## src/rtl/axis_pkt_mux_pkg.sv

```systemverilog
// Shared types and defaults for the AXI-Stream switch blocks (arbiter, packet mux, demux).
//   DefaultNIn / DefaultDataW : default port count and tdata width used across the switch
//   axis_beat_t               : one stream beat {data, keep, last, id} at the default widths
//   mux_state_t               : packet mux FSM states
package axis_switch_pkg;

    localparam int unsigned DefaultNIn   = 8;
    localparam int unsigned DefaultDataW = 32;
    localparam int unsigned DefaultKeepW = DefaultDataW / 8;
    localparam int unsigned DefaultIdW   = $clog2(DefaultNIn);

    typedef struct packed {
        logic [DefaultDataW-1:0] data;
        logic [DefaultKeepW-1:0] keep;
        logic                    last;
        logic [DefaultIdW-1:0]   id;
    } axis_beat_t;

    typedef enum logic [0:0] {
        StIdle,
        StLock
    } mux_state_t;

endpackage

```

## src/rtl/axis_pkt_mux_if.sv

```systemverilog
// Bundle of all handshake/bus signals around the packet mux.
//   gnt, gnt_id, gnt_vld, gnt_rdy         : grant handshake from the round-robin arbiter
//   s_tdata/tkeep/tlast/tvalid/tready     : N_IN slave streams, packed [N_IN-1:0][...]
//   m_tdata/tkeep/tlast/tid/tvalid/tready : single master stream
// Modports:
//   master : the mux itself (drives gnt_rdy, s_tready and the master stream)
//   slave  : the surrounding environment (arbiter, upstream sources, downstream sink)
interface axis_pkt_mux_if
    import axis_switch_pkg::*;
#(
    parameter int unsigned N_IN   = DefaultNIn,
    parameter int unsigned DATA_W = DefaultDataW
) ();

    localparam int unsigned KEEP_W = DATA_W / 8;
    localparam int unsigned ID_W   = $clog2(N_IN);

    logic [N_IN-1:0]              gnt;
    logic [ID_W-1:0]              gnt_id;
    logic                         gnt_vld;
    logic                         gnt_rdy;

    logic [N_IN-1:0][DATA_W-1:0]  s_tdata;
    logic [N_IN-1:0][KEEP_W-1:0]  s_tkeep;
    logic [N_IN-1:0]              s_tlast;
    logic [N_IN-1:0]              s_tvalid;
    logic [N_IN-1:0]              s_tready;

    logic [DATA_W-1:0]            m_tdata;
    logic [KEEP_W-1:0]            m_tkeep;
    logic                         m_tlast;
    logic [ID_W-1:0]              m_tid;
    logic                         m_tvalid;
    logic                         m_tready;

    modport master (
        input  gnt, gnt_id, gnt_vld,
        output gnt_rdy,
        input  s_tdata, s_tkeep, s_tlast, s_tvalid,
        output s_tready,
        output m_tdata, m_tkeep, m_tlast, m_tid, m_tvalid,
        input  m_tready
    );

    modport slave (
        output gnt, gnt_id, gnt_vld,
        input  gnt_rdy,
        output s_tdata, s_tkeep, s_tlast, s_tvalid,
        input  s_tready,
        input  m_tdata, m_tkeep, m_tlast, m_tid, m_tvalid,
        output m_tready
    );

endinterface

```

## src/rtl/axis_skid_buf.sv

```systemverilog
// Two-entry register slice for stream beats.
//   clk, reset_n                  : clock, asynchronous active-low reset
//   in_beat_i/in_vld_i/in_rdy_o   : upstream side; in_rdy_o is a flop (low only while spare is full)
//   out_beat_o/out_vld_o/out_rdy_i: downstream side; all outputs registered, held while stalled
module axis_skid_buf
    import axis_switch_pkg::*;
#(
    parameter type beat_t = axis_beat_t
) (
    input  logic  clk,
    input  logic  reset_n,
    input  beat_t in_beat_i,
    input  logic  in_vld_i,
    output logic  in_rdy_o,
    output beat_t out_beat_o,
    output logic  out_vld_o,
    input  logic  out_rdy_i
);

    beat_t out_q, out_d;
    beat_t spare_q, spare_d;
    logic  out_vld_q, out_vld_d;
    logic  spare_vld_q, spare_vld_d;
    logic  in_fire;
    logic  out_free;

    always_comb begin
        in_fire     = in_vld_i & ~spare_vld_q;
        out_free    = ~out_vld_q | out_rdy_i;
        out_d       = out_q;
        out_vld_d   = out_vld_q;
        spare_d     = spare_q;
        spare_vld_d = spare_vld_q;
        if (out_free) begin
            // Spare holds the older beat; while it is full no new beat is accepted.
            if (spare_vld_q) begin
                out_d       = spare_q;
                out_vld_d   = 1'b1;
                spare_vld_d = 1'b0;
            end else if (in_fire) begin
                out_d     = in_beat_i;
                out_vld_d = 1'b1;
            end else begin
                out_vld_d = 1'b0;
            end
        end else if (in_fire) begin
            spare_d     = in_beat_i;
            spare_vld_d = 1'b1;
        end
    end

    always_ff @(posedge clk or negedge reset_n) begin
        if (!reset_n) begin
            out_q       <= '0;
            out_vld_q   <= 1'b0;
            spare_q     <= '0;
            spare_vld_q <= 1'b0;
        end else begin
            out_q       <= out_d;
            out_vld_q   <= out_vld_d;
            spare_q     <= spare_d;
            spare_vld_q <= spare_vld_d;
        end
    end

    assign in_rdy_o   = ~spare_vld_q;
    assign out_beat_o = out_q;
    assign out_vld_o  = out_vld_q;

endmodule

```

## src/rtl/axis_pkt_mux.sv

```systemverilog
// Packet mux of the AXI-Stream switch: accepts a grant, locks onto the granted slave port until
// its tlast beat is taken, and forwards the packet through a 2-entry skid buffer.
//   clk, reset_n : clock, asynchronous active-low reset
//   bus          : grant handshake, N_IN slave streams and the master stream (master modport)
//   busy_o       : high while a packet is locked
module axis_pkt_mux
    import axis_switch_pkg::*;
#(
    parameter int unsigned N_IN   = DefaultNIn,
    parameter int unsigned DATA_W = DefaultDataW
) (
    input  logic                  clk,
    input  logic                  reset_n,
    axis_pkt_mux_if.master        bus,
    output logic                  busy_o
);

    localparam int unsigned KEEP_W = DATA_W / 8;
    localparam int unsigned ID_W   = $clog2(N_IN);

    typedef struct packed {
        logic [DATA_W-1:0] data;
        logic [KEEP_W-1:0] keep;
        logic              last;
        logic [ID_W-1:0]   id;
    } beat_t;

    mux_state_t      state_q, state_d;
    logic [ID_W-1:0] sel_q, sel_d;

    beat_t in_beat;
    beat_t m_beat;
    logic  in_vld;
    logic  in_fire;
    logic  skid_in_rdy;
    logic  m_vld;

    // Selected port's beat; id carries the source index alongside the data.
    always_comb begin
        in_beat.data = bus.s_tdata[sel_q];
        in_beat.keep = bus.s_tkeep[sel_q];
        in_beat.last = bus.s_tlast[sel_q];
        in_beat.id   = sel_q;
        in_vld       = (state_q == StLock) & bus.s_tvalid[sel_q];
        in_fire      = in_vld & skid_in_rdy;
    end

    always_ff @(posedge clk or negedge reset_n) begin
        if (!reset_n) begin
            state_q <= StIdle;
            sel_q   <= '0;
        end else begin
            state_q <= state_d;
            sel_q   <= sel_d;
        end
    end

    always_comb begin
        state_d = state_q;
        sel_d   = sel_q;
        unique case (state_q)
            StIdle: begin
                // Out-of-range ids are consumed but ignored.
                if (bus.gnt_vld && (32'(bus.gnt_id) < N_IN)) begin
                    sel_d   = bus.gnt_id;
                    state_d = StLock;
                end
            end
            StLock: begin
                if (in_fire && in_beat.last) begin
                    state_d = StIdle;
                end
            end
        endcase
    end

    always_comb begin
        bus.gnt_rdy  = (state_q == StIdle);
        busy_o       = (state_q == StLock);
        bus.s_tready = '0;
        if (state_q == StLock) begin
            bus.s_tready[sel_q] = skid_in_rdy;
        end
    end

    axis_skid_buf #(
        .beat_t (beat_t)
    ) u_skid (
        .clk        (clk),
        .reset_n    (reset_n),
        .in_beat_i  (in_beat),
        .in_vld_i   (in_vld),
        .in_rdy_o   (skid_in_rdy),
        .out_beat_o (m_beat),
        .out_vld_o  (m_vld),
        .out_rdy_i  (bus.m_tready)
    );

    assign bus.m_tdata  = m_beat.data;
    assign bus.m_tkeep  = m_beat.keep;
    assign bus.m_tlast  = m_beat.last;
    assign bus.m_tid    = m_beat.id;
    assign bus.m_tvalid = m_vld;

    a_gnt_onehot : assert property (@(posedge clk) disable iff (!reset_n)
        bus.gnt_vld |-> ($onehot(bus.gnt) && bus.gnt[bus.gnt_id]));

    a_tready_onehot0 : assert property (@(posedge clk) disable iff (!reset_n)
        $onehot0(bus.s_tready));

    a_m_stable : assert property (@(posedge clk) disable iff (!reset_n)
        (bus.m_tvalid && !bus.m_tready) |=>
            (bus.m_tvalid && $stable({bus.m_tdata, bus.m_tkeep, bus.m_tlast, bus.m_tid})));

endmodule

```

## src/flat_wrapper.sv

```systemverilog
// flat-port wrapper written by rule: the top's interface ports become plain ports
module axis_pkt_mux_flat import axis_switch_pkg::*;
#(
    parameter int unsigned N_IN   = DefaultNIn,
    parameter int unsigned DATA_W = DefaultDataW
)
  (clk, reset_n, busy_o, bus_gnt, bus_gnt_id, bus_gnt_vld, bus_gnt_rdy, bus_s_tdata, bus_s_tkeep, bus_s_tlast, bus_s_tvalid, bus_s_tready, bus_m_tdata, bus_m_tkeep, bus_m_tlast, bus_m_tid, bus_m_tvalid, bus_m_tready);
  axis_pkt_mux_if #(.N_IN(N_IN), .DATA_W(DATA_W)) bus_i ();
  input  logic clk;
  input  logic reset_n;
  output logic busy_o;
  input wire logic [$bits(bus_i.gnt)-1:0] bus_gnt;
  input wire logic [$bits(bus_i.gnt_id)-1:0] bus_gnt_id;
  input wire logic [$bits(bus_i.gnt_vld)-1:0] bus_gnt_vld;
  output wire logic [$bits(bus_i.gnt_rdy)-1:0] bus_gnt_rdy;
  input wire logic [$bits(bus_i.s_tdata)-1:0] bus_s_tdata;
  input wire logic [$bits(bus_i.s_tkeep)-1:0] bus_s_tkeep;
  input wire logic [$bits(bus_i.s_tlast)-1:0] bus_s_tlast;
  input wire logic [$bits(bus_i.s_tvalid)-1:0] bus_s_tvalid;
  output wire logic [$bits(bus_i.s_tready)-1:0] bus_s_tready;
  output wire logic [$bits(bus_i.m_tdata)-1:0] bus_m_tdata;
  output wire logic [$bits(bus_i.m_tkeep)-1:0] bus_m_tkeep;
  output wire logic [$bits(bus_i.m_tlast)-1:0] bus_m_tlast;
  output wire logic [$bits(bus_i.m_tid)-1:0] bus_m_tid;
  output wire logic [$bits(bus_i.m_tvalid)-1:0] bus_m_tvalid;
  input wire logic [$bits(bus_i.m_tready)-1:0] bus_m_tready;
  assign bus_i.gnt = bus_gnt;
  assign bus_i.gnt_id = bus_gnt_id;
  assign bus_i.gnt_vld = bus_gnt_vld;
  assign bus_gnt_rdy = bus_i.gnt_rdy;
  assign bus_i.s_tdata = bus_s_tdata;
  assign bus_i.s_tkeep = bus_s_tkeep;
  assign bus_i.s_tlast = bus_s_tlast;
  assign bus_i.s_tvalid = bus_s_tvalid;
  assign bus_s_tready = bus_i.s_tready;
  assign bus_m_tdata = bus_i.m_tdata;
  assign bus_m_tkeep = bus_i.m_tkeep;
  assign bus_m_tlast = bus_i.m_tlast;
  assign bus_m_tid = bus_i.m_tid;
  assign bus_m_tvalid = bus_i.m_tvalid;
  assign bus_i.m_tready = bus_m_tready;
  axis_pkt_mux #(.N_IN(N_IN), .DATA_W(DATA_W)) u_core (.clk(clk), .reset_n(reset_n), .bus(bus_i), .busy_o(busy_o));
endmodule
```

## config.mk

```make
export PLATFORM = ihp-sg13g2
export DESIGN_NAME = axis_pkt_mux_flat
export DESIGN_NICKNAME = d
export VERILOG_FILES = /design/src/rtl/axis_pkt_mux_pkg.sv /design/src/rtl/axis_pkt_mux_if.sv /design/src/rtl/axis_skid_buf.sv /design/src/rtl/axis_pkt_mux.sv /design/src/flat_wrapper.sv
export SDC_FILE = /design/constraint.sdc
export NUM_CORES = 1
export LEC_CHECK = 0
export ABC_AREA = 1
export BUFFER_PORTS_ARGS = -buffer_cell sg13g2_buf_4
export CORE_MARGIN = 24
export CORE_UTILIZATION = 45
export CTS_BUF_LIST = sg13g2_buf_4 sg13g2_buf_8 sg13g2_buf_16
export CTS_CLUSTER_SIZE = 4
export DETAILED_ROUTE_END_ITERATION = 10
export GPL_ROUTABILITY_DRIVEN = 1
export GPL_TIMING_DRIVEN = 1
export HOLD_SLACK_MARGIN = 0.15
export PLACE_DENSITY = 0.79
export SLEW_MARGIN = 5
export SYNTH_ARGS = -nofsm -noshare
export SYNTH_HDL_FRONTEND = slang
export SYNTH_SLANG_ARGS = --single-unit
```

## constraint.sdc

```tcl
create_clock -name clk -period 1.3 [get_ports clk]
set_input_delay 0.26 -clock clk [delete_from_list [all_inputs] [get_ports clk]]
set_output_delay 0.26 -clock clk [all_outputs]
set_load 0.02 [all_outputs]
```

## ihp-sg13g2_excerpts/config.mk

```make
# From ihp-sg13g2/config.mk (excerpt)
# The design's config.mk overrides what is set with ?=.
export DONT_USE_CELLS += \
sg13g2_lgcp_1 \
sg13g2_sighold \
sg13g2_slgcp_1 \
sg13g2_dfrbp_2
export IO_PLACER_V ?= Metal2
export IO_PLACER_H ?= Metal3
export MIN_ROUTING_LAYER    ?= Metal2
export MAX_ROUTING_LAYER    ?= Metal5
```

## ihp-sg13g2_excerpts/tech.lef

```lef
# From ihp-sg13g2/lef/sg13g2_tech.lef (excerpt)
LAYER Metal2
  TYPE ROUTING ;
  DIRECTION VERTICAL ;
  PITCH 0.48 ;
  WIDTH 0.20 ;
END Metal2
LAYER Metal3
  TYPE ROUTING ;
  DIRECTION HORIZONTAL ;
  PITCH 0.42 ;
  WIDTH 0.20 ;
END Metal3
LAYER Metal4
  TYPE ROUTING ;
  DIRECTION VERTICAL ;
  PITCH 0.48 ;
  WIDTH 0.20 ;
END Metal4
LAYER Metal5
  TYPE ROUTING ;
  DIRECTION HORIZONTAL ;
  PITCH 0.42 ;
  WIDTH 0.20 ;
END Metal5
# From ihp-sg13g2/lef/sg13g2_stdcell.lef (excerpt)
SITE CoreSite
  CLASS CORE ;
  SIZE 0.48 BY 3.78 ;
END CoreSite
```

## ihp-sg13g2_excerpts/setRC.tcl

```tcl
# From ihp-sg13g2/setRC.tcl (excerpt)
# Resistance in kohm and capacitance in pF, per um of wire. Final timing uses extracted values instead.
set_layer_rc -layer Metal2 -resistance 2.53519E-03 -capacitance 1.69121E-04
set_layer_rc -layer Metal3 -resistance 1.54329E-03 -capacitance 1.82832E-04
set_layer_rc -layer Metal4 -resistance 6.31424E-04 -capacitance 1.66454E-04
set_layer_rc -layer Metal5 -resistance 6.84051E-04 -capacitance 8.57431E-05
set_wire_rc -signal -resistance 2.07259E-03 -capacitance 1.73072E-04
set_wire_rc -clock -resistance 2.48603E-03 -capacitance 1.44812E-04
```

## ihp-sg13g2_excerpts/cells.lib

```liberty
/* An excerpt, not the whole library; the values are those that the flow read. Cells: for some kinds
   of gate, the type with the most total area after synthesis of run 1. It also covers part of the
   worst setup path after synthesis of run 1. Delay tables are given for some arcs of that path, cut
   to the rows and columns near its slews and loads. Further tables are examples, with their first
   few index points only. Other cells, attributes and tables are omitted. */
/* ihp-sg13g2/lib/sg13g2_stdcell_typ_1p20V_25C.lib */
library (sg13g2_stdcell_typ_1p20V_25C) {
  delay_model : table_lookup;
  capacitive_load_unit (1,pf);
  leakage_power_unit : "1pW";
  time_unit : "1ns";
  voltage_unit : "1V";
  nom_temperature : 25;
  nom_voltage : 1.2;
  operating_conditions (sg13g2_stdcell_typ_1p20V_25C) {
    process : 1;
    temperature : 25;
    voltage : 1.2;
  }
  power_lut_template (POWER_7x7ds1) {
    variable_1 : input_transition_time;
    variable_2 : total_output_net_capacitance;
  }
  lu_table_template (TIMING_DELAY_7x7ds1) {
    variable_1 : input_net_transition;
    variable_2 : total_output_net_capacitance;
  }
  power_lut_template (passive_POWER_7x1ds1) {
    variable_1 : input_transition_time;
  }
  cell (sg13g2_a21oi_1) {
    area : 9.072;
    cell_leakage_power : 114.477;
    pin (Y) {
      direction : "output";
      function : "!((A1*A2)+B1)";
      max_capacitance : 0.3;
    }
    pin (A1) {
      direction : "input";
      capacitance : 0.00301392;
      rise_capacitance : 0.00298592;
      fall_capacitance : 0.00304192;
    }
    pin (A2) {
      direction : "input";
      capacitance : 0.00304949;
      rise_capacitance : 0.00309582;
      fall_capacitance : 0.00300316;
    }
    pin (B1) {
      direction : "input";
      capacitance : 0.00287829;
      rise_capacitance : 0.0029488;
      fall_capacitance : 0.00280779;
    }
  }
  cell (sg13g2_buf_8) {
    area : 23.5872;
    pin (X) {
      direction : "output";
      function : "A";
      max_capacitance : 2.4;
      timing () {
        related_pin : "A";
        timing_sense : positive_unate;
        timing_type : combinational;
        cell_fall (TIMING_DELAY_7x7ds1) {
          index_1 ("0.0186, 0.0966");
          index_2 ("0.001, 0.1872");
          values ( \
            "0.0630408, 0.128584", \
            "0.100198, 0.166951" \
          );
        }
      }
    }
    pin (A) {
      direction : "input";
      capacitance : 0.00856578;
      rise_capacitance : 0.00870885;
      fall_capacitance : 0.00842272;
    }
  }
  cell (sg13g2_dfrbpq_1) {
    area : 48.9888;
    cell_leakage_power : 510.516;
    pin (Q) {
      direction : "output";
      function : "IQ";
      max_capacitance : 0.3;
    }
    pin (CLK) {
      direction : "input";
      capacitance : 0.00276968;
      rise_capacitance : 0.00296935;
      fall_capacitance : 0.00253673;
      internal_power () {
        rise_power (passive_POWER_7x1ds1) {
          index_1 ("0.0186, 0.0966");
          values ( \
            "0.0110468, 0.0106605" \
          );
        }
      }
    }
    pin (D) {
      direction : "input";
      capacitance : 0.00141962;
      rise_capacitance : 0.00140953;
      fall_capacitance : 0.00142972;
    }
    pin (RESET_B) {
      direction : "input";
      capacitance : 0.00508666;
      rise_capacitance : 0.00509659;
      fall_capacitance : 0.00507838;
    }
    ff (IQ,IQN) {
      clear : "RESET_B'";
      clocked_on : "CLK";
      next_state : "D";
    }
  }
  cell (sg13g2_inv_1) {
    area : 5.4432;
    pin (Y) {
      direction : "output";
      function : "!(A)";
      max_capacitance : 0.3;
      timing () {
        related_pin : "A";
        timing_sense : negative_unate;
        timing_type : combinational;
        cell_fall (TIMING_DELAY_7x7ds1) {
          index_1 ("0.0966, 0.174");
          index_2 ("0.0234, 0.039");
          values ( \
            "0.11785, 0.155482", \
            "0.151895, 0.196172" \
          );
        }
      }
    }
    pin (A) {
      direction : "input";
      capacitance : 0.00286745;
      rise_capacitance : 0.0029192;
      fall_capacitance : 0.00281571;
    }
  }
  cell (sg13g2_nand2_1) {
    area : 7.2576;
    cell_leakage_power : 81.2456;
    pin (Y) {
      direction : "output";
      function : "!(A*B)";
      max_capacitance : 0.3;
      internal_power () {
        related_pin : "B";
        rise_power (POWER_7x7ds1) {
          index_1 ("0.0186, 0.0966");
          index_2 ("0.001, 0.0234, 0.039");
          values ( \
            "0.00191815, 0.00206323, 0.00203896", \
            "0.00176814, 0.00192937, 0.00193448" \
          );
        }
      }
    }
    pin (A) {
      direction : "input";
      capacitance : 0.00288593;
      rise_capacitance : 0.00292764;
      fall_capacitance : 0.00284422;
    }
    pin (B) {
      direction : "input";
      capacitance : 0.00297812;
      rise_capacitance : 0.00309603;
      fall_capacitance : 0.0028602;
    }
  }
  cell (sg13g2_nand2_2) {
    area : 10.8864;
    pin (Y) {
      direction : "output";
      function : "!(A*B)";
      max_capacitance : 0.6;
      timing () {
        related_pin : "A";
        timing_sense : negative_unate;
        timing_type : combinational;
        cell_rise (TIMING_DELAY_7x7ds1) {
          index_1 ("0.0186, 0.0966, 0.174");
          index_2 ("0.001, 0.0468");
          values ( \
            "0.0204448, 0.0866931", \
            "0.0389719, 0.129352", \
            "0.0479238, 0.162963" \
          );
        }
      }
    }
    pin (A) {
      direction : "input";
      capacitance : 0.00559162;
      rise_capacitance : 0.00568422;
      fall_capacitance : 0.00549903;
    }
    pin (B) {
      direction : "input";
      capacitance : 0.00571313;
      rise_capacitance : 0.00595231;
      fall_capacitance : 0.00547395;
    }
  }
  cell (sg13g2_nor2_1) {
    area : 7.2576;
    cell_leakage_power : 82.9235;
    pin (Y) {
      direction : "output";
      function : "!(A+B)";
      max_capacitance : 0.3;
      timing () {
        related_pin : "B";
        timing_sense : negative_unate;
        timing_type : combinational;
        cell_rise (TIMING_DELAY_7x7ds1) {
          index_1 ("0.0966, 0.174");
          index_2 ("0.001, 0.0234, 0.039");
          values ( \
            "0.0583183, 0.203188, 0.293381", \
            "0.0706742, 0.236449, 0.327929" \
          );
        }
      }
    }
    pin (A) {
      direction : "input";
      capacitance : 0.00304068;
      rise_capacitance : 0.00301218;
      fall_capacitance : 0.00306918;
    }
    pin (B) {
      direction : "input";
      capacitance : 0.00291906;
      rise_capacitance : 0.00299277;
      fall_capacitance : 0.00284534;
    }
  }
  cell (sg13g2_o21ai_1) {
    area : 9.072;
    cell_leakage_power : 126.64;
    pin (Y) {
      direction : "output";
      function : "!((A1+A2)*B1)";
      max_capacitance : 0.3;
    }
    pin (A1) {
      direction : "input";
      capacitance : 0.00337155;
      rise_capacitance : 0.00346418;
      fall_capacitance : 0.00327892;
    }
    pin (A2) {
      direction : "input";
      capacitance : 0.0033406;
      rise_capacitance : 0.00352754;
      fall_capacitance : 0.00315366;
    }
    pin (B1) {
      direction : "input";
      capacitance : 0.00320963;
      rise_capacitance : 0.00329962;
      fall_capacitance : 0.00311964;
    }
  }
}
```

# The excerpt's cells in the synthesized netlist of run 1

Instances and area:

| cell                          | count | total area (um^2) |
|---|---|---|
| dfrbpq_1                      | 86    | 4213.0 |
| nand2_1                       | 489   | 3549.0 |
| a21oi_1                       | 154   | 1397.1 |
| nand2_2                       | 81    | 881.8 |
| nor2_1                        | 89    | 645.9 |
| o21ai_1                       | 40    | 362.9 |
| buf_8                         | 13    | 306.6 |
| inv_1                         | 41    | 223.2 |
| types not in the excerpt (13) | 136   | 1364.4 |
| all cells                     | 1129  | 12943.9 |

# Slew, load and delay along the worst setup path after synthesis of run 1

Ideal clock, no wire load.

Kind: register to register
Clock arrival at the launching flip-flop: 0.0000 ns

Arcs:

| cell     | pins     | edges        | input slew (ns) | load capacitance (pF) | arc delay (ns) | output arrival (ns) |
|---|---|---|---|---|---|---|
| dfrbpq_1 | CLK to Q | rise to rise | 0.0000          | 0.0262                | 0.2203         | 0.2203 |
| inv_1    | A to Y   | rise to fall | 0.1144          | 0.0257                | 0.1314         | 0.3517 |
| nor2_1   | B to Y   | fall to rise | 0.0996          | 0.0090                | 0.1105         | 0.4622 |
| nand3_1  | C to Y   | rise to fall | 0.1033          | 0.0172                | 0.1865         | 0.6488 |
| nand2_2  | A to Y   | fall to rise | 0.1643          | 0.0087                | 0.0656         | 0.7144 |
| buf_8    | A to X   | rise to rise | 0.0536          | 0.0211                | 0.0808         | 0.7952 |
| nand2_2  | A to Y   | rise to fall | 0.0257          | 0.0084                | 0.0463         | 0.8415 |
| buf_8    | A to X   | fall to fall | 0.0475          | 0.0699                | 0.1012         | 0.9427 |
| buf_16   | A to X   | fall to fall | 0.0421          | 0.0550                | 0.0840         | 1.0266 |
| nand2_2  | A to Y   | fall to rise | 0.0269          | 0.0057                | 0.0295         | 1.0561 |
| nand2_2  | A to Y   | rise to fall | 0.0378          | 0.0014                | 0.0339         | 1.0900 |

Data arrival time: 1.0900 ns
Data required time: 1.1818 ns
Path slack: 0.0918 ns

==> impl_table.tex, run 1 <==
\begin{tabular}{lr}
\hline
Metric & Value \\
\hline
\multicolumn{2}{l}{\textbf{Routing}} \\
Final antenna-violating net count & 0 \\
Detailed Routing Iterations Pass 1 & 5 \\
Final wirelength & 47800 µm \\
Count of unresolved DRC violations after routing & 0 \\
Via count & 9197 \\
Iteration-0 DRC count of the detailed router & 545 \\
Post-detailed-route via-to-cell ratio & 5.51 \\
Routed wirelength normalized by instance count & 28.6 µm \\
\multicolumn{2}{l}{\textbf{Clock tree}} \\
Number of buffers on the longest clock path & 2 \\
Number of sinks driven by the clock tree & 86 \\
Root Buffer Master & buf\_8 \\
Depth of the CTS H-tree & 4 \\
Worst skew pair latency & 0.30 ns \\
TritonCTS clock tree & built \\
Inserted Clock Buffers & 17 \\
Clock-pin slew on the worst setup and hold paths & 0.03 ns \\
\multicolumn{2}{l}{\textbf{Setup path}} \\
Worst reg2reg endpoint & u\_core.u\_skid.spare\_q[36] \\
Critical-path cell with the highest stage delay & dfrbpq\_2 \\
Register-to-Register Setup Slack & -0.10 ns \\
FF-to-FF path depth & 12 \\
Worst Path Arrival & 1.56 ns \\
Top delay family on crit path & simple AND/OR/NAND/NOR gates \\
Critical path cell sequence & buf\_2 > nor2\_2 > nand2\_1 > nor2b\_1 > nand2\_1 > nand3\_1 > buf\_4 > nor2\_2 > buf\_8 > buf\_16 > nand2\_2 > o21ai\_1 \\
Element type at the critical path end & flip-flop \\
Startpoint type of the worst setup path & flip-flop \\
Critical path peak fanout & 8 \\
Startpoint of the worst-slack reg-to-reg timing path & u\_core.sel\_q[1] \\
Delay of the slowest critical-path stage & 0.22 ns \\
Critical path buffers and inverters & 4 \\
Critical path class & flip-flop to flip-flop \\
Endpoint required time on the critical path & 1.45 ns \\
\multicolumn{2}{l}{\textbf{Timing}} \\
Fmax achieved & 712 MHz \\
Worst slew margin & 91.3\% \\
Unrepaired setup endpoints after global routing & true \\
Post-layout worst setup margin & -0.105 ns \\
Number of setup violations in the final report & 84 \\
Fin. max-slew vios & 0 \\
Largest clock skew in the final design & 0.00570 ns \\
Fin crit period & 1.40 ns \\
Total count of hold-check failures in the final report & 0 \\
Sum of negative setup slack & -3.56 ns \\
Number of max-fanout violations in the final report & 1 \\
Period utilization & 108\% \\
Transition at the pin with the smallest max-transition slack & 0.217 ns \\
\multicolumn{2}{l}{\textbf{Status}} \\
Violated checks & fanout limit, setup timing \\
Result of the run & finished with violations \\
\multicolumn{2}{l}{\textbf{Synth}} \\
Top cells by count, synth & nand2\_1 (489), a21oi\_1 (154), nor2\_1 (89) \\
Share of the synthesized area in compound gates (AO/OA/AOI/OAI) & 13.7\% \\
Most used standard cell by instance count after synthesis & nand2\_1 \\
Synth area leaders & dfrbpq\_1 (33\%), nand2\_1 (27\%), a21oi\_1 (11\%) \\
Xor and xnor area share after synthesis & 0\% \\
Share of synthesized area spent on multiplexers & 0\% \\
Syn. warnings & 1 \\
Share of Yosys cell area claimed by the top area cell type & 32.5\% \\
Primary flip-flop cell chosen by synthesis mapping & dfrbpq\_1 \\
Total of flip-flops plus latches after synthesis & 86 \\
Combinational family with the most area after synthesis & simple AND/OR/NAND/NOR gates \\
Cell count after synthesis & 1129 \\
Netlist cell types & 21 \\
Sequential cell area fraction in the yosys report & 32.5\% \\
Post-synthesis instance area & 12900 µm² \\
Cell accounting for the most synthesized area & dfrbpq\_1 \\
Average instance area after synthesis & 11.5 µm² \\
Simple-gate share of the synthesized area & 43.6\% \\
Synthesized Nets & 1448 \\
\multicolumn{2}{l}{\textbf{Placed design}} \\
Final GP Congestion & 0.632 \\
Detailed placement HPWL & 39100 µm \\
Post-detailed-placement cell area & 19400 µm² \\
Count of input and output buffers & 361 \\
\multicolumn{2}{l}{\textbf{Flow run}} \\
Max-cap violations & 0 \\
\multicolumn{2}{l}{\textbf{Global routing}} \\
Number of antenna violations at the first check in global routing & 0 \\
Maximum number of pins on one net before global-route repair & 17 \\
Wire length of the first global-routing pass & 68200 µm \\
Number of global-route vias before repair & 9332 \\
Overflow left after global routing & 0 \\
Tot GR Track Use & 12.8\% \\
\multicolumn{2}{l}{\textbf{Floorplanning}} \\
Horiz. Die Dim & 218 µm \\
I/O pin total & 370 \\
Initial Utilization & 45.9\% \\
Die Height & 218 µm \\
Tap Cells & 0 \\
Core region area & 28200 µm² \\
Cell Rows & 44 \\
Die ar. & 47300 µm² \\
\multicolumn{2}{l}{\textbf{Finish}} \\
Number of nets in the layout & 1981 \\
Number of inserted filler cells in the final layout & 1258 \\
Antenna Cells & 0 \\
Fraction of final layout cells with drive strength greater than 1 & 40.1\% \\
Final non-filler cell area & 21800 µm² \\
Layout area overhead & 68.5\% \\
\multicolumn{2}{l}{\textbf{Power and ir drop}} \\
Switching component of the power & 0.00803 W \\
Sum of internal, switching and leakage power & 0.0218 W \\
Power per cell area & 997 nW/µm² \\
Internal power summed over all cells & 0.0137 W \\
IR drop worst, VDD & 20800 µV \\
Switching share of power & 36.9\% \\
Part of the total power dissipated in sequential elements & 27.3\% \\
Leakage power summed over all cells & 632 nW \\
Logic gate share of total power & 60.3\% \\
Clock power frac & 12.3\% \\
\multicolumn{2}{l}{\textbf{Worst hold path}} \\
Number of cells on the worst hold path & 3 \\
Min-Delay Path Class & primary input to flip-flop \\
Beginning of the worst hold path & bus\_gnt\_id[0] \\
Hold Crit Endpoint & u\_core.sel\_q[0] \\
\hline
\end{tabular}
[how the worst max path moves through the flow]
stage                     from                           end  slack (ns)  cells past startpoint
3_5_place_dp   u_core.sel_q[2]  u_core.u_skid.out_beat_o[12]       -0.30                     13
3_3_place_gp   u_core.sel_q[2]  u_core.u_skid.out_beat_o[13]       -0.06                     12
5_1_grt        u_core.sel_q[1]     u_core.u_skid.spare_q[35]       -0.20                     12
2_1_floorplan    u_core.busy_o  u_core.u_skid.out_beat_o[10]        0.09                     10
6_report       u_core.sel_q[1]     u_core.u_skid.spare_q[36]       -0.10                     12
4_1_cts        u_core.sel_q[1]     u_core.u_skid.spare_q[12]       -0.05                     12
[routing by layer]
layer,track usage [%],vias to the layer above,routed length (µm)
Metal1,-,4700,-
Metal2,31.1,4133,23500
Metal5,0,-,84
Metal4,0.323,4,2690
Metal3,21.0,360,21500
[metrics by stage]
step / instances / hold WS, ns / util (%) / setup WS (ns)
CTS: 1661 / 0.168 / 75.3 / -0.0473
floorplan: 1129 / 0.277 / - / 0.0918
global route: 1670 / 0.170 / 77.4 / -0.198
global placement: 1608 / 0.278 / 68.9 / -0.0556
detailed placement: 1611 / 0.281 / 69.0 / -0.300
finish: 1670 / 0.167 / 77.4 / -0.105
[state kept, by name, indices dropped and copies added (netlist names)]
name / count
u_core.u_skid.out_vld_o: 1
u_core.u_skid.out_beat_o: 40
u_core.u_skid.spare_q: 40
u_core.sel_q: 3
u_core.busy_o: 1
u_core.u_skid.spare_vld_q: 1
[area by class of cell]
class | instances | area [µm²] | area share [%]
sequential | 86 | 4220 | 19.4
timing repair buffer | 597 | 8790 | 40.3
clock inverter | 10 | 54.4 | 0.250
inverter | 45 | 281 | 1.29
clock buffer | 17 | 749 | 3.44
multi-input combinational | 915 | 7710 | 35.4
[tightest hold or removal path, delay by kind of cell]
kind / cells / cell delay [ns]
simple gates: 1 / 0.06
compound gates: 1 / 0.05
buf+inv: 1 / 0.06
[cell families after synthesis]
kind of cell           Yosys count
AND/OR/NAND/NOR                720
AO/OA/AOI/OAI                  195
flip-flops                      86
buffers and inverters          128
[timing repair]
item / 4_1_cts / 5_1_grt
setup buffers: 25 / 13
endpoints found under the hold margin: 2 / 0
hold buffers: 2 / 0
gates resized for setup: 130 / 59
setup endpoints to repair: 88 / 90
pin swaps: 18 / 17
[power by group through the flow]
| stage | clock (W) | sequential (W) | combinational [W] |
|---|---|---|---|
| 3_5_place_dp | 0 | 0.00594 | 0.0108 |
| 3_3_place_gp | 0 | 0.00590 | 0.0105 |
| 2_1_floorplan | 0 | 0.00608 | 0.00603 |
| 6_report | 0.00269 | 0.00594 | 0.0131 |
| 4_1_cts | 0.00271 | 0.00594 | 0.0120 |
| 5_1_grt | 0.00281 | 0.00603 | 0.0142 |
[cells in the final DEF, fill, tap and decap left out]
cell type	count
nor2_2	19
nor2b_1	5
a21oi_2	10
and2_1	1
nor2b_2	2
nand2_2	132
buf_2	37
nor3_1	1
buf_8	59
buf_1	117
buf_4	362
inv_1	49
inv_4	1
a21oi_1	144
nand2_1	438
a22oi_1	1
dlygate4sd3_1	2
dfrbpq_1	81
inv_2	3
buf_16	37
dfrbpq_2	5
o21ai_1	40
nor2_1	73
inv_8	2
nand3_1	49
Power figures use the tool's default switching activity.
==> run 2: changes to the inputs <==
--- a/config.mk
+++ b/config.mk
@@ -6,7 +6,7 @@
 export NUM_CORES = 1
 export LEC_CHECK = 0
 export ABC_AREA = 1
-export BUFFER_PORTS_ARGS = -buffer_cell sg13g2_buf_4
+export BUFFER_PORTS_ARGS = -buffer_cell sg13g2_buf_1
 export CORE_MARGIN = 24
 export CORE_UTILIZATION = 45
 export CTS_BUF_LIST = sg13g2_buf_4 sg13g2_buf_8 sg13g2_buf_16
==> impl_table.tex, run 2 (same netlist as run 1, synthesis figures left out) <==
\begin{tabular}{lr}
\hline
Metric & Value \\
\hline
\multicolumn{2}{l}{\textbf{Floorplanning}} \\
I/O pin total & 370 (unchanged) \\
Die ar. & 47300 µm² (unchanged) \\
Cell Rows & 44 (unchanged) \\
Initial Utilization & 45.9\% (unchanged) \\
Tap Cells & 0 (unchanged) \\
Horiz. Die Dim & 218 µm (unchanged) \\
Die Height & 218 µm (unchanged) \\
Core region area & 28200 µm² (unchanged) \\
\multicolumn{2}{l}{\textbf{Timing}} \\
Post-layout worst setup margin & -0.0721 ns (+0.0326 ns) \\
Fin crit period & 1.37 ns (-0.0326 ns) \\
Worst slew margin & 90.5\% (-0.87 points) \\
Transition at the pin with the smallest max-transition slack & 0.239 ns (+0.0217 ns) \\
Unrepaired setup endpoints after global routing & true \\
Total count of hold-check failures in the final report & 0 (unchanged) \\
Fmax achieved & 729 MHz (+2.4\%) \\
Period utilization & 106\% (-2.5 points) \\
Fin. max-slew vios & 0 (unchanged) \\
Largest clock skew in the final design & 0.00562 ns (-0.0000827 ns) \\
Sum of negative setup slack & -1.33 ns (+2.23 ns) \\
Number of setup violations in the final report & 64 (-24\%) \\
Number of max-fanout violations in the final report & 1 (unchanged) \\
\multicolumn{2}{l}{\textbf{Routing}} \\
Iteration-0 DRC count of the detailed router & 571 (+4.8\%) \\
Final wirelength & 44100 µm (-7.8\%) \\
Detailed Routing Iterations Pass 1 & 4 (-1) \\
Metal4 routed wirelength & 1940 µm (-28\%) \\
Metal2 wire length & 21700 µm (-8.0\%) \\
Post-detailed-route via-to-cell ratio & 5.40 (-2.0\%) \\
Metal3 Routed Length & 20500 µm (-4.6\%) \\
Via count & 9019 (-1.9\%) \\
Count of unresolved DRC violations after routing & 0 (unchanged) \\
Routed wirelength normalized by instance count & 26.4 µm (-7.8\%) \\
Final antenna-violating net count & 0 (unchanged) \\
\multicolumn{2}{l}{\textbf{Global routing}} \\
Number of global-route vias before repair & 8819 (-5.5\%) \\
Maximum number of pins on one net before global-route repair & 17 (unchanged) \\
Tot GR Track Use & 11.6\% (-1.3 points) \\
Overflow left after global routing & 0 (unchanged) \\
Wire length of the first global-routing pass & 62100 µm (-9.0\%) \\
Number of antenna violations at the first check in global routing & 0 (unchanged) \\
\multicolumn{2}{l}{\textbf{Finish}} \\
Commonest cells after routing, fill and taps aside & buf\_1 (461), nand2\_1 (442), a21oi\_1 (144), nand2\_2 (128), dfrbpq\_1 (82) \\
Antenna Cells & 0 (unchanged) \\
Layout area overhead & 47.2\% \\
Final cell count without fillers & 1671 (+0.060\%) \\
Number of nets in the layout & 1982 (+0.050\%) \\
Final standard cell utilization of the core & 67.6\% (-9.8 points) \\
Final non-filler cell area & 19100 µm² (-13\%) \\
Fraction of final layout cells with drive strength greater than 1 & 19.7\% (-20 points) \\
Most common library cell in the layout ignoring fill and taps & buf\_1 \\
\multicolumn{2}{l}{\textbf{Setup path}} \\
Startpoint type of the worst setup path & flip-flop \\
Critical path class & flip-flop to flip-flop \\
Element type at the critical path end & flip-flop \\
Critical path peak fanout & 8 (unchanged) \\
Worst Path Arrival & 1.54 ns (-0.02 ns) \\
Endpoint required time on the critical path & 1.46 ns (about the same) \\
\multicolumn{2}{l}{\textbf{Placed design}} \\
Count of input and output buffers & 361 (unchanged) \\
Detailed placement HPWL & 36400 µm (-6.8\%) \\
\# placed instances & 1608 (-0.19\%) \\
Post-detailed-placement cell area & 16800 µm² (-14\%) \\
Final GP Congestion & 0.620 (-1.8\%) \\
\multicolumn{2}{l}{\textbf{Clock tree}} \\
TritonCTS clock tree & built \\
Clock-pin slew on the worst setup and hold paths & 0.03 ns (about the same) \\
Depth of the CTS H-tree & 4 (unchanged) \\
Number of buffers on the longest clock path & 2 (unchanged) \\
Number of sinks driven by the clock tree & 86 (unchanged) \\
Root Buffer Master & buf\_8 \\
Worst skew pair latency & 0.30 ns (about the same) \\
Inserted Clock Buffers & 17 (unchanged) \\
\multicolumn{2}{l}{\textbf{Flow run}} \\
Max-cap violations & 0 (unchanged) \\
\multicolumn{2}{l}{\textbf{Status}} \\
Violated checks & fanout limit, setup timing \\
Result of the run & finished with violations \\
\multicolumn{2}{l}{\textbf{Power and ir drop}} \\
IR drop worst, VDD & 96600 µV (+360\%) \\
Power per cell area & 1080 nW/µm² (+8.1\%) \\
Leakage power summed over all cells & 716 nW (+13\%) \\
\multicolumn{2}{l}{\textbf{Worst hold path}} \\
Min-Delay Path Class & primary input to flip-flop \\
\hline
\end{tabular}
run 2: worst paths after layout:
| path | startpoint | endpoint | slack, ns | cells past startpoint |
|---|---|---|---|---|
| setup / recovery | u_core.sel_q[2] | u_core.u_skid.spare_q[23] | -0.07 | 12 |
| hold / removal | bus_gnt_id[2] | u_core.sel_q[2] | 0.16 | 3 |
| setup reg to reg | u_core.sel_q[2] | u_core.u_skid.spare_q[23] | -0.07 | 12 |
| hold reg to reg | u_core.u_skid.out_beat_o[5] | u_core.u_skid.out_beat_o[5] | 0.28 | 2 |
| max in group asynchronous | reset_n | u_core.u_skid.out_beat_o[23] | 0.58 | 3 |
| min in group asynchronous | reset_n | u_core.u_skid.out_beat_o[5] | 0.34 | 1 |
run 2: power breakdown:
part / switching (W) / internal, W / total (W)
registers: 0.000499 / 0.00540 / 0.00590
logic: 0.00646 / 0.00550 / 0.0120
clock network: 0.000826 / 0.00186 / 0.00269
total: 0.00779 / 0.0128 / 0.0206
run 2: per-stage QoR:
stage,worst slack (ns),power (W),hold WS [ns]
floorplan,0.0918,0.0121,0.277
detailed placement,-0.197,0.0158,0.276
global route,-0.176,0.0218,0.145
finish,-0.0721,0.0206,0.159
global placement,-0.0349,0.0155,0.274
CTS,0.000288,0.0191,0.151
run 2: layout make-up:
class	count	area, µm²
multi-input combinational	915	7720
clock inverter	10	54.4
fill	1485	9120
clock buffer	17	749
timing repair buffer	598	6040
sequential	86	4220
inverter	45	272
run 2: repair_timing:
action | in CTS | in global routing
resized for setup | 61 | 137
hold endpoints to repair | 2 | 0
setup buffers | 30 | 19
pin swaps | 17 | 32
hold buffers | 2 | 0
setup endpoints to repair | 87 | 89
run 2: critical path, stage by stage, from the launching register on:
cell	delay, ns
dfrbpq_2	0.25
inv_8	0.04
nor2_2	0.10
nand2_1	0.07
nor2b_2	0.09
nand2_2	0.03
nand3_1	0.07
buf_4	0.10
nor2_2	0.14
buf_8	0.13
buf_4	0.11
nand2_1	0.05
o21ai_1	0.05
run 2: per-layer routing:
layer	global-route usage [%]	part of all wire, %	vias to the layer above
Metal1	-	-	4703
Metal2	27.5	49	3987
Metal3	19.4	46	327
Metal4	0.157	4.4	2
Metal5	0	0.014	-
